<file path="src/rtl/dm_port_arbiter.sv">
// Data-memory port arbiter: CPU M-stage access vs. word-burst DMA, with a
// starvation guard that forces DMA service and stalls the CPU while DMA owns the port.
module dm_port_arbiter #(
  parameter int STARVE_LIMIT = 4,
  parameter int CNT_W        = 3
) (
  input  logic        clk,
  input  logic        reset,
  input  logic        cpu_req,
  input  logic        cpu_we,
  input  logic [31:0] cpu_addr,
  input  logic [31:0] cpu_wdata,
  input  logic [3:0]  cpu_byteen,
  input  logic        cpu_flush,
  output logic        cpu_stall,
  output logic [31:0] cpu_rdata,
  input  logic        dma_req,
  input  logic        dma_we,
  input  logic [31:0] dma_base,
  input  logic [3:0]  dma_len,
  input  logic [31:0] dma_wdata,
  output logic        dma_ack,
  output logic        dma_done,
  output logic        dma_rvalid,
  output logic [31:0] dma_rdata,
  output logic [31:0] m_data_addr,
  output logic [31:0] m_data_wdata,
  output logic [3:0]  m_data_byteen,
  output logic        m_data_re,
  input  logic [31:0] m_data_rdata,
  output logic [1:0]  dbg_state
);

  typedef enum logic [1:0] {S_IDLE = 2'd0, S_BURST = 2'd1} state_t;
  typedef enum logic [1:0] {OWN_NONE = 2'd0, OWN_CPU = 2'd1, OWN_DMA = 2'd2} owner_t;

  state_t           state, state_n;
  owner_t           rd_owner, rd_owner_n;
  logic [3:0]       beat, beat_n;
  logic [3:0]       len_q, len_n;
  logic [31:0]      base_q, base_n;
  logic             we_q, we_n;
  logic [CNT_W-1:0] starve, starve_n;

  logic        cpu_v;
  logic        grant_cpu;
  logic        grant_dma;
  logic [31:0] cur_addr;
  logic        cur_we;
  logic        at_limit;

  assign cpu_v    = cpu_req & ~cpu_flush;
  assign at_limit = (starve == CNT_W'(STARVE_LIMIT));

  // DMA handshake: dma_req is held until dma_done; each cycle with dma_ack=1
  // is one beat accepted by memory, and dma_done marks the last of them.
  always_comb begin
    state_n   = state;
    beat_n    = beat;
    len_n     = len_q;
    base_n    = base_q;
    we_n      = we_q;
    starve_n  = starve;
    grant_cpu = 1'b0;
    grant_dma = 1'b0;
    dma_ack   = 1'b0;
    dma_done  = 1'b0;
    cpu_stall = 1'b0;
    cur_addr  = base_q + {26'd0, beat, 2'b00};
    cur_we    = we_q;
    if (reset) begin
      case (state)
        S_IDLE: begin
          if (!dma_req) begin
            grant_cpu = cpu_v;
            starve_n  = '0;
          end else if (cpu_v && !at_limit) begin
            grant_cpu = 1'b1;
            starve_n  = starve + CNT_W'(1);
          end else begin
            // Beat 0 goes out from the live inputs, so BURST resumes at beat 1.
            grant_dma = 1'b1;
            dma_ack   = 1'b1;
            cur_addr  = dma_base;
            cur_we    = dma_we;
            cpu_stall = cpu_v;
            base_n    = dma_base;
            len_n     = dma_len;
            we_n      = dma_we;
            if (cpu_v) starve_n = '0;
            if (dma_len == 4'd0) begin
              dma_done = 1'b1;
              beat_n   = 4'd0;
            end else begin
              beat_n  = 4'd1;
              state_n = S_BURST;
            end
          end
        end
        S_BURST: begin
          grant_dma = 1'b1;
          dma_ack   = 1'b1;
          cpu_stall = cpu_v;
          beat_n    = beat + 4'd1;
          if (beat == len_q) begin
            dma_done = 1'b1;
            state_n  = S_IDLE;
            starve_n = '0;
            beat_n   = 4'd0;
          end
        end
        default: state_n = S_IDLE;
      endcase
    end
  end

  always_comb begin
    m_data_addr   = 32'd0;
    m_data_wdata  = 32'd0;
    m_data_byteen = 4'd0;
    m_data_re     = 1'b0;
    rd_owner_n    = OWN_NONE;
    if (grant_cpu) begin
      m_data_addr   = cpu_addr;
      m_data_wdata  = cpu_wdata;
      m_data_byteen = cpu_we ? cpu_byteen : 4'd0;
      m_data_re     = ~cpu_we;
      if (!cpu_we) rd_owner_n = OWN_CPU;
    end else if (grant_dma) begin
      m_data_addr   = cur_addr;
      m_data_wdata  = dma_wdata;
      m_data_byteen = cur_we ? 4'hF : 4'd0;
      m_data_re     = ~cur_we;
      if (!cur_we) rd_owner_n = OWN_DMA;
    end
  end

  always_ff @(posedge clk) begin
    if (!reset) begin
      state    <= S_IDLE;
      beat     <= 4'd0;
      len_q    <= 4'd0;
      base_q   <= 32'd0;
      we_q     <= 1'b0;
      starve   <= '0;
      rd_owner <= OWN_NONE;
    end else begin
      state    <= state_n;
      beat     <= beat_n;
      len_q    <= len_n;
      base_q   <= base_n;
      we_q     <= we_n;
      starve   <= starve_n;
      rd_owner <= rd_owner_n;
    end
  end

  assign cpu_rdata  = reset ? m_data_rdata : 32'd0;
  assign dma_rdata  = reset ? m_data_rdata : 32'd0;
  assign dma_rvalid = reset && (rd_owner == OWN_DMA);
  assign dbg_state  = state;

endmodule
</file>
<file path="config.mk">
export PLATFORM = asap7
export DESIGN_NAME = dm_port_arbiter
export DESIGN_NICKNAME = d
export VERILOG_FILES = /design/src/rtl/dm_port_arbiter.sv
export SDC_FILE = /design/constraint.sdc
export NUM_CORES = 1
export LEC_CHECK = 0
export BUFFER_PORTS_ARGS = -buffer_cell BUFx3_ASAP7_75t_R
export CAP_MARGIN = 0
export CORE_ASPECT_RATIO = 0.7
export CORE_UTILIZATION = 42
export CORNER = BC
export CTS_BUF_LIST = BUFx16f_ASAP7_75t_R
export CTS_CLUSTER_DIAMETER = 25
export DETAILED_ROUTE_END_ITERATION = 7
export GPL_ROUTABILITY_DRIVEN = 0
export PLACE_DENSITY = 0.79
export RECOVER_POWER = 100
export SLEW_MARGIN = 0
export SYNTH_ARGS = -nofsm -noshare
export SYNTH_HDL_FRONTEND = slang
export SYNTH_SLANG_ARGS = --single-unit
</file>
<file path="constraint.sdc">
# times in ps, capacitances in fF
create_clock -name clk -period 680 [get_ports clk]
set_input_delay 102 -clock clk [delete_from_list [all_inputs] [get_ports clk]]
set_output_delay 102 -clock clk [all_outputs]
set_load 2 [all_outputs]
</file>
==> results of run 1 <==
metal layers:
layer	part of all wire	track usage	routed length, µm
M3	0.45	0.229	923
M2	0.32	0.234	660
M7	0	0	0
M6	0	0	0
M4	0.16	0.0809	329
M5	0.067	0.0552	137
cell type report:
cell class / count / area (µm²) / area share
clock buffers: 5 / 1.60 / 0.0191
clock inverters: 3 / 0.160 / 0.00191
inverters: 29 / 1.27 / 0.0151
multi-input cells: 362 / 39.7 / 0.473
flip-flops and latches: 47 / 13.7 / 0.163
well taps: 72 / 2.10 / 0.0250
tie cells: 1 / 0.0437 / 0.000521
repair buffers: 314 / 25.4 / 0.303
cell families after synthesis:
kind of cell,count (synthesis)
xor gates and xnor gates,24
buffers and inverters,106
DFF,47
and+or+nand+nor,157
AOI/OAI and AO/OA,178
adders and majority gates,3
other,1
stage by stage:
stage | setup WS, ps | hold WS, ps | cells
after floorplan | 332 | 54.4 | 516
after global placement | 219 | 56.7 | 825
after detailed placement | 216 | 56.8 | 825
after CTS | 215 | 57.1 | 833
after global routing | 154 | 59.3 | 833
final | 168 | 57.1 | 833
state kept, by name, indices dropped and copies added (netlist names):
| signal | cells |
|---|---|
| beat | 4 |
| rd_owner | 2 |
| we_q | 1 |
| starve | 3 |
| dbg_state | 1 |
| len_q | 4 |
| base_q | 32 |
critical path, delay by kind of cell:
kind | cells | cell delay (ps)
compound gates | 2 | 50
simple gates | 3 | 151
buf+inv | 3 | 100
power groups by stage:
stage               sequential (mW)  clock [mW]  combinational (mW)
floorplan                     0.128           0              0.0982
global placement              0.132           0               0.158
detailed placement            0.132           0               0.159
CTS                           0.130       0.110               0.160
global route                  0.130       0.113               0.158
finish                        0.130       0.111               0.152
cells in the final DEF, fill, tap and decap left out, drive strengths merged:
| cell | synthesis | routed |
|---|---|---|
| OR5 | 2 | 2 |
| NOR3 | 1 | 1 |
| OA21 | 18 | 18 |
| AND5 | 1 | 1 |
| NAND2 | 25 | 25 |
| AOI22 | 1 | 1 |
| TIELO | 1 | 1 |
| AO222 | 6 | 6 |
| AOI211 | 1 | 1 |
| MAJ | 2 | 2 |
| OR2 | 19 | 19 |
| FA | 1 | 1 |
| OR3 | 22 | 22 |
| AO22 | 38 | 38 |
| AND3 | 8 | 8 |
| OA211 | 45 | 45 |
| AND4 | 2 | 2 |
| OAI22 | 2 | 2 |
| BUF | 77 | 319 |
| AO32 | 15 | 15 |
| INV | 29 | 32 |
| AOI21 | 4 | 4 |
| XOR2 | 9 | 9 |
| OA31 | 2 | 2 |
| OAI21 | 12 | 12 |
| AO221 | 2 | 2 |
| AO31 | 2 | 2 |
| AND2 | 44 | 44 |
| DFFHQN | 47 | 47 |
| AO21 | 30 | 30 |
| NOR2 | 18 | 18 |
| XNOR2 | 15 | 15 |
| OR4 | 15 | 15 |
worst paths after layout:
path | start | to | slack (ps) | depth (start not counted)
max | dma_req | m_data_addr[4] | 168 | 8
min | we_q$_SDFF_PN0_ | rd_owner[1]$_SDFF_PP0_ | 57 | 3
max reg2reg | starve[2]$_SDFFE_PN0P_ | base_q[4]$_SDFFE_PN0P_ | 331 | 6
min reg2reg | we_q$_SDFF_PN0_ | rd_owner[1]$_SDFF_PP0_ | 57 | 3
==> impl_metrics.json, run 1 <==
{
  "synthAdderAreaFrac": 0.00772,
  "post-cts-setup-buffers": 0,
  "routed_wirelength_um": 2050,
  "setup_viol": 0,
  "pwr-share-clk": 0.282,
  "synth_xor_area_frac": 0.0642,
  "cts_hold_buf": 0,
  "clk_latency_ps": 32,
  "initial_core_util": 0.435,
  "slowest_delay_ps": 109,
  "die_x_um": 16.3,
  "vias": 6207,
  "num_rows": 36,
  "cts_tree": "done",
  "clkTransAtPathRegs_ps": 9,
  "final_util": 0.604,
  "yosys.area.top_type_share": 0.227,
  "crit_path_frequent_cell": "BUFx2",
  "finalHoldViolations": 0,
  "setup-tns-final_ps": 0,
  "root_buffer": "BUFx16f",
  "relSlewSlack": 0.221,
  "status": "finished clean",
  "synth_comb_area_leader": "compound AO/OA/AOI/OAI gates",
  "cap_viol_max_count": 0,
  "detail_route.wl_per_cell_um": 2.46,
  "pwr-share-comb": 0.388,
  "netlist_top_cells_count": "BUFx2 (72), DFFHQNx1 (47), OA211x2 (45), AND2x2 (44), AO22x1 (38)",
  "critPathRequiredTime_ps": 578,
  "rsz0062_at_grt": "no",
  "drive_gt1_frac": 0.635,
  "max_freq_ghz": 1.95,
  "hold_path_class": "reg -> reg",
  "synthesis.area_um2": 60.4,
  "synthFlopType": "DFFHQNx1",
  "switchingPower_mw": 0.119,
  "ys_seq_area_frac": 0.227,
  "track_usage": 0.122,
  "period_minus_slack_ps": 512,
  "swShare": 0.303,
  "synth_compound_area_frac": 0.350,
  "via_per_inst": 7.45,
  "intPower_mw": 0.273,
  "nFillCells": 785,
  "synthTopCellsByArea": "DFFHQNx1 (23%), BUFx2 (8.7%), OA211x2 (8.7%), AO22x1 (8.2%), AND2x2 (6.4%)",
  "cp-start-kind": "input pin",
  "overflow": 0,
  "critPathKind": "in -> out",
  "die_h_um": 12.0,
  "syn-num-nets": 692,
  "worst_path_max_delay_cell": "NOR2x1",
  "end_kind": "output port",
  "path_cells": "BUFx2 -> NAND2x1 -> AOI21x1 -> NOR2x1 -> BUFx2 -> OR2x2 -> AO32x1 -> BUFx2",
  "yosysWarnings": 1,
  "tightest_slew_ps": 249,
  "power.total_mw": 0.393,
  "coreArea_um2": 139,
  "io_pins": 314,
  "antenna_left": 0,
  "hpwl_um": 1660,
  "p_leak_nw": 56.3,
  "diodes": 0,
  "syn_avg_cell_area_um2": 0.117,
  "cts_buffer_depth": 2,
  "synth_seq_cells": 47,
  "crit_arrival_ps": 410,
  "grt_pass1_vias": 6181,
  "yosys.area_share.simple": 0.234,
  "io_buffers": 312,
  "dr.pass1.iters": 4,
  "irDropWorstVdd_mv": 1.53,
  "cts_resized": 0,
  "maxSlewViolCount": 0,
  "cts-htree-levels": 2,
  "skew_ps": 2.05,
  "yosys.area.top_type": "DFFHQNx1",
  "cp_max_fo": 44,
  "ys_async_sr_fraction": 0,
  "cts_inserted_buffers": 5,
  "yosysMostFrequentCell": "BUFx2",
  "clock_sink_count": 47,
  "drtIter0Drc": 179,
  "grt_pass1_wl_um": 3090,
  "die-area_um2": 197,
  "p_per_area_nw_per_um2": 4680,
  "drc": 0,
  "design_area_um2": 84.0,
  "p_seq_frac": 0.330,
  "post_dp_cell_area_um2": 84.3,
  "synthCells": 516,
  "syn_to_final_growth_pct": 38.9,
  "ys_types": 38,
  "post-route-period-util": 0.752,
  "nets": 936,
  "grt_max_degree": 90
}
(Power assumes the default switching activity.)
==> run 2, diff against run 1 <==
Clock period 680 ps to 520 ps, I/O delays scaled along.
==> impl_metrics.json, run 2 (synthesis results as in run 1) <==
{
  "dr.pass1.iters": 4,
  "cts_resized": 0,
  "io_pins": 314,
  "pwr-share-clk": 0.281,
  "grt_pass1_vias": 6037,
  "multi_input_area_um2": 39.7,
  "die_x_um": 16.3,
  "track_usage": 0.119,
  "mostFrequentLayoutCells": "BUFx3 (177), BUFx2 (138), DFFHQNx1 (47), OA211x2 (45), AND2x2 (44)",
  "critPathRequiredTime_ps": 442,
  "antenna_left": 0,
  "maxSlewViolCount": 0,
  "rsz0062_at_grt": "no",
  "status": "finished clean",
  "worst_path_max_delay_cell": "DFFHQNx1",
  "top_register": "base_q",
  "crit_buf_inv": 1,
  "cp.depth": 9,
  "nets": 937,
  "cts-htree-levels": 2,
  "drc": 0,
  "die-area_um2": 197,
  "finalHoldViolations": 0,
  "cp_max_fo": 13,
  "irDropWorstVdd_mv": 2.35,
  "max_freq_ghz": 2.39,
  "slowest_delay_ps": 57,
  "grt_pass1_wl_um": 3030,
  "cts_tree": "done",
  "root_buffer": "BUFx16f",
  "initial_core_util": 0.435,
  "top_regs": "base_q: 32 flops, beat: 4 flops, len_q: 4 flops",
  "setup-tns-final_ps": 0,
  "intPower_mw": 0.356,
  "routed_wirelength_um": 1990,
  "r2r_slack_ps": 223,
  "post-cts-setup-buffers": 0,
  "cap_viol_max_count": 0,
  "hpwl_um": 1620,
  "reg2reg_depth": 6,
  "relSlewSlack": 0.453,
  "tightest_slew_ps": 175,
  "p_leak_nw": 56.5,
  "num_rows": 36,
  "crit_arrival_ps": 341,
  "clk_latency_ps": 32,
  "clock_sink_count": 47,
  "detail_route.wl_per_cell_um": 2.38,
  "drtIter0Drc": 135,
  "pwr-share-comb": 0.387,
  "crit_path_frequent_cell": "AO21x1",
  "drive_gt1_frac": 0.633,
  "p_seq_frac": 0.332,
  "hold_path_class": "in -> reg",
  "path_delay_family": "simple AND/OR/NAND/NOR gates",
  "fin_ws_ps": 101,
  "overflow": 0,
  "diodes": 0,
  "swShare": 0.302,
  "grt_max_degree": 67,
  "nFillCells": 783,
  "largest_reg_flops": 32,
  "p_per_area_nw_per_um2": 6070,
  "place_ws_ps": 135,
  "post-route-period-util": 0.806,
  "vias": 6212,
  "end_kind": "output port",
  "regToRegStartpoint": "starve[2]$_SDFFE_PN0P_",
  "critPathLaunch": "beat[0]$_SDFFE_PN0P_",
  "timing.rr.end": "base_q[12]$_SDFFE_PN0P_",
  "cts_hold_buf": 0,
  "cts_buffer_depth": 2,
  "die_h_um": 12.0,
  "syn_to_final_growth_pct": 39.2,
  "mostFrequentLayoutCell": "BUFx3",
  "setup_viol": 0,
  "path_cells": "NOR2x1 -> FAx1 -> MAJx2 -> AO21x1 -> OR4x1 -> OR3x1 -> AO21x1 -> AO32x1 -> BUFx2",
  "register_area_um2": 13.7,
  "cp-start-kind": "flop",
  "switchingPower_mw": 0.154,
  "worst_hold_slack_ps": 54.1,
  "cts_inserted_buffers": 5,
  "io_buffers": 312,
  "period_minus_slack_ps": 419,
  "critPathKind": "reg -> out",
  "coreArea_um2": 139,
  "skew_ps": 2.55,
  "via_per_inst": 7.45,
  "crit_path_end": "m_data_addr[31]",
  "clkTransAtPathRegs_ps": 10
}
==> run 2: through the flow <==
step,power [mW],utilization,instances,area [µm²]
2_1_floorplan,0.296,-,516,60.4
3_3_place_gp,0.379,0.607,826,84.4
3_5_place_dp,0.381,0.607,826,84.4
4_1_cts,0.522,0.619,834,86.2
5_1_grt,0.524,0.605,834,84.1
6_report,0.510,0.605,834,84.1
==> run 2: power by group through the flow <==
stage	clock (mW)	sequential (mW)	combinational (mW)
2_1_floorplan	0	0.168	0.128
3_3_place_gp	0	0.173	0.207
3_5_place_dp	0	0.173	0.208
4_1_cts	0.144	0.170	0.209
5_1_grt	0.149	0.170	0.206
6_report	0.143	0.169	0.198
==> run 2: final cells by class <==
| class | instances | share of cell area |
|---|---|---|
| multi-input combinational | 362 | 0.472 |
| timing repair buffer | 315 | 0.304 |
| sequential | 47 | 0.163 |
| tap | 72 | 0.0250 |
| clock buffer | 5 | 0.0191 |
| inverter | 29 | 0.0151 |
| clock inverter | 3 | 0.00173 |
| tie | 1 | 0.000520 |
==> run 2: layer usage <==
layer | wire (µm) | global-route usage | up-vias
M1 | - | - | 2320
M2 | 644 | 0.235 | 3196
M3 | 897 | 0.225 | 542
M4 | 333 | 0.0787 | 152
M5 | 109 | 0.0436 | 2
M6 | 2 | 0.00160 | 0
M7 | 0 | 0 | -
==> run 2: how the worst min path moves through the flow <==
stage,startpoint,to,slack [ps],cells after the start
4_1_cts,cpu_we,rd_owner[0]$_SDFF_PN0_,53,2
6_report,cpu_we,rd_owner[0]$_SDFF_PN0_,54,2
3_3_place_gp,we_q$_SDFF_PN0_,rd_owner[1]$_SDFF_PP0_,56,3
5_1_grt,cpu_we,rd_owner[0]$_SDFF_PN0_,53,2
2_1_floorplan,we_q$_SDFF_PN0_,rd_owner[1]$_SDFF_PP0_,54,3
3_5_place_dp,we_q$_SDFF_PN0_,rd_owner[1]$_SDFF_PP0_,56,3
==> run 3, diff against run 2 <==
Settings changed: ABC_AREA set to 1, PLACE_DENSITY 0.79 to 0.76.
Clock period 520 ps to 420 ps, I/O delays scaled along.
==> impl_metrics.json, run 3 <==
{
  "status": "finished clean",
  "syn_avg_cell_area_um2": 0.107,
  "yosys.area.top_type_share": 0.192,
  "syn_to_final_growth_pct": 34.7,
  "routed_wirelength_um": 2330,
  "cp_max_fo": 24,
  "slowest_delay_ps": 49,
  "syn-num-nets": 843,
  "die-area_um2": 227,
  "synthesis.area_um2": 71.5,
  "cp-start-kind": "flop",
  "ys_types": 36,
  "critPathRequiredTime_ps": 357,
  "crit_path_frequent_cell": "NAND2x2",
  "cts_hold_buf": 0,
  "yosys.area.top_type": "DFFHQNx1",
  "max_freq_ghz": 2.54,
  "hold_depth": 2,
  "setup-tns-final_ps": 0,
  "cap_viol_max_count": 0,
  "synth_comb_area_leader": "simple AND/OR/NAND/NOR gates",
  "fin_ws_ps": 26.0,
  "skew_ps": 2.49,
  "power.total_mw": 0.687,
  "detail_route.wl_per_cell_um": 2.32,
  "synthFlopType": "DFFHQNx1",
  "cts_resized": 0,
  "r2r_slack_ps": 131,
  "synth_compound_area_frac": 0.299,
  "netlist_top_cells_count": "NAND2x1 (88), INVx1 (70), BUFx2 (66), AND2x2 (57), NOR2x1 (50)",
  "synthCells": 667,
  "synth_seq_cells": 47,
  "grt_pass1_vias": 6673,
  "path_cells": "AND2x4 -> NAND2x1 -> NAND2x2 -> NAND2x2 -> NAND2x1 -> NAND2x2 -> INVx4 -> AND2x2 -> AO22x1 -> BUFx2",
  "dr.pass1.iters": 5,
  "reg2reg_depth": 9,
  "p_leak_nw": 63.4,
  "ys_seq_area_frac": 0.192,
  "top_register": "base_q",
  "tightest_slew_ps": 218,
  "die_h_um": 12.9,
  "clkTransAtPathRegs_ps": 11,
  "critPathKind": "reg -> out",
  "clk_latency_ps": 33,
  "period_minus_slack_ps": 394,
  "path_delay_family": "simple AND/OR/NAND/NOR gates",
  "num_rows": 40,
  "cts_buffer_depth": 2,
  "drive_gt1_frac": 0.495,
  "antenna_left": 0,
  "maxSlewViolCount": 0,
  "post-route-period-util": 0.938,
  "mostFrequentLayoutCell": "BUFx3",
  "mostFrequentLayoutCells": "BUFx3 (176), BUFx2 (143), NAND2x1 (90), INVx1 (71), AND2x2 (57)",
  "coreArea_um2": 168,
  "hpwl_um": 1920,
  "root_buffer": "BUFx16f",
  "grt_pass1_wl_um": 3450,
  "post-cts-setup-buffers": 0,
  "vias": 7114,
  "synthTopCellsByArea": "DFFHQNx1 (19%), NAND2x1 (11%), OAI21x1 (8.0%), AND2x2 (7.0%), BUFx2 (6.7%)",
  "end_kind": "output port",
  "io_pins": 314,
  "nets": 1098,
  "track_usage": 0.120,
  "drc": 0,
  "die_x_um": 17.6,
  "worst_path_max_delay_cell": "DFFHQNx1",
  "yosysWarnings": 1,
  "diodes": 0,
  "synth_xor_area_frac": 0.0247,
  "setup_viol": 0,
  "cts-htree-levels": 2,
  "finalHoldViolations": 0,
  "grt_max_degree": 82,
  "drtIter0Drc": 167,
  "ys_async_sr_fraction": 0,
  "io_buffers": 312,
  "overflow": 0,
  "cp.depth": 10,
  "p_per_area_nw_per_um2": 7130,
  "yosys.area_share.simple": 0.360,
  "initial_core_util": 0.426,
  "layoutNonFillerInstCount": 1003,
  "cts_inserted_buffers": 5,
  "relSlewSlack": 0.318,
  "clock_sink_count": 47,
  "hold_path_class": "in -> reg",
  "place_ws_ps": 64.6,
  "irDropWorstVdd_mv": 3.81,
  "top_regs": "base_q: 32 flops, beat: 4 flops, len_q: 4 flops",
  "yosysMostFrequentCell": "NAND2x1",
  "largest_reg_flops": 32,
  "dpl.cell_count": 995,
  "via_per_inst": 7.09,
  "cts_tree": "done",
  "rsz0062_at_grt": "no",
  "crit_arrival_ps": 331,
  "crit_buf_inv": 2,
  "synthAdderAreaFrac": 0.00285
}
## run 3: cell count changes after synthesis, moves of 12 or more
cell and change:
XNOR2x2 -12, NAND3x1 +14, NOR2x1 +32, AO22x1 -31, OA211x2 -25, AOI21x1 +32
INVx1 +41, OAI21x1 +37, AO32x1 +19, NAND2x1 +63, OR3x1 -22, AND2x2 +13
AND3x1 +16
## run 3: area by class of cell
cell class              instances  area [µm²]
repair buffers                320        26.0
inverters                      73        3.28
clock buffers                   6        1.92
clock inverters                 2       0.102
flip-flops and latches         47        13.7
well taps                      80        2.33
multi-input cells             474        49.0
tie cells                       1      0.0437
fillers                      1047        71.6
## run 3: worst reg2reg max path: cells and delay by family, from the launching register on
kind	cells	stage delay, ps
buf+inv	1	44
simple gates	8	187
flops	1	49
## run 3: logic make-up (layout without fill, tap and decap cells)
family / count (synthesis) / in the layout
AOI/OAI and AO/OA: 189 / 189
xor gates and xnor gates: 11 / 11
adders and majority gates: 1 / 1
buffers and inverters: 145 / 401
DFF: 47 / 47
other: 1 / 1
and+or+nand+nor: 273 / 273
## run 3: metal layers
| layer | wire, µm | vias up | GRT usage |
|---|---|---|---|
| M3 | 926 | 625 | 0.199 |
| M7 | 0 | - | 0 |
| M5 | 184 | 0 | 0.0425 |
| M6 | 0 | 0 | 0 |
| M1 | - | 2713 | - |
| M4 | 343 | 254 | 0.0651 |
| M2 | 876 | 3522 | 0.287 |
## run 3: path summary, 6_finish.rpt
path | start | to
hold reg to reg | starve[1]$_SDFFE_PN0P_ | starve[1]$_SDFFE_PN0P_
setup / recovery | starve[0]$_SDFFE_PN0P_ | m_data_addr[6]
hold / removal | cpu_we | rd_owner[0]$_SDFF_PN0_
setup reg to reg | starve[0]$_SDFFE_PN0P_ | beat[1]$_SDFFE_PN0P_
## run 3: where the power goes
| group | total (mW) | switching, mW | internal (mW) | leakage, nW |
|---|---|---|---|---|
| Combinational | 0.273 | 0.133 | 0.140 | 53.8 |
| Sequential | 0.209 | 0.0204 | 0.189 | 7.62 |
| Clock | 0.205 | 0.0734 | 0.131 | 2.01 |
| Total | 0.687 | 0.227 | 0.459 | 63.4 |
## run 3: per-stage QoR
step | cell area (µm²) | util | hold WS (ps)
floorplan | 71.5 | - | 38.4
global placement | 96.5 | 0.575 | 39.7
detailed placement | 96.5 | 0.575 | 40.3
CTS | 98.5 | 0.587 | 37.3
global route | 96.3 | 0.574 | 37.1
finish | 96.3 | 0.574 | 37.9
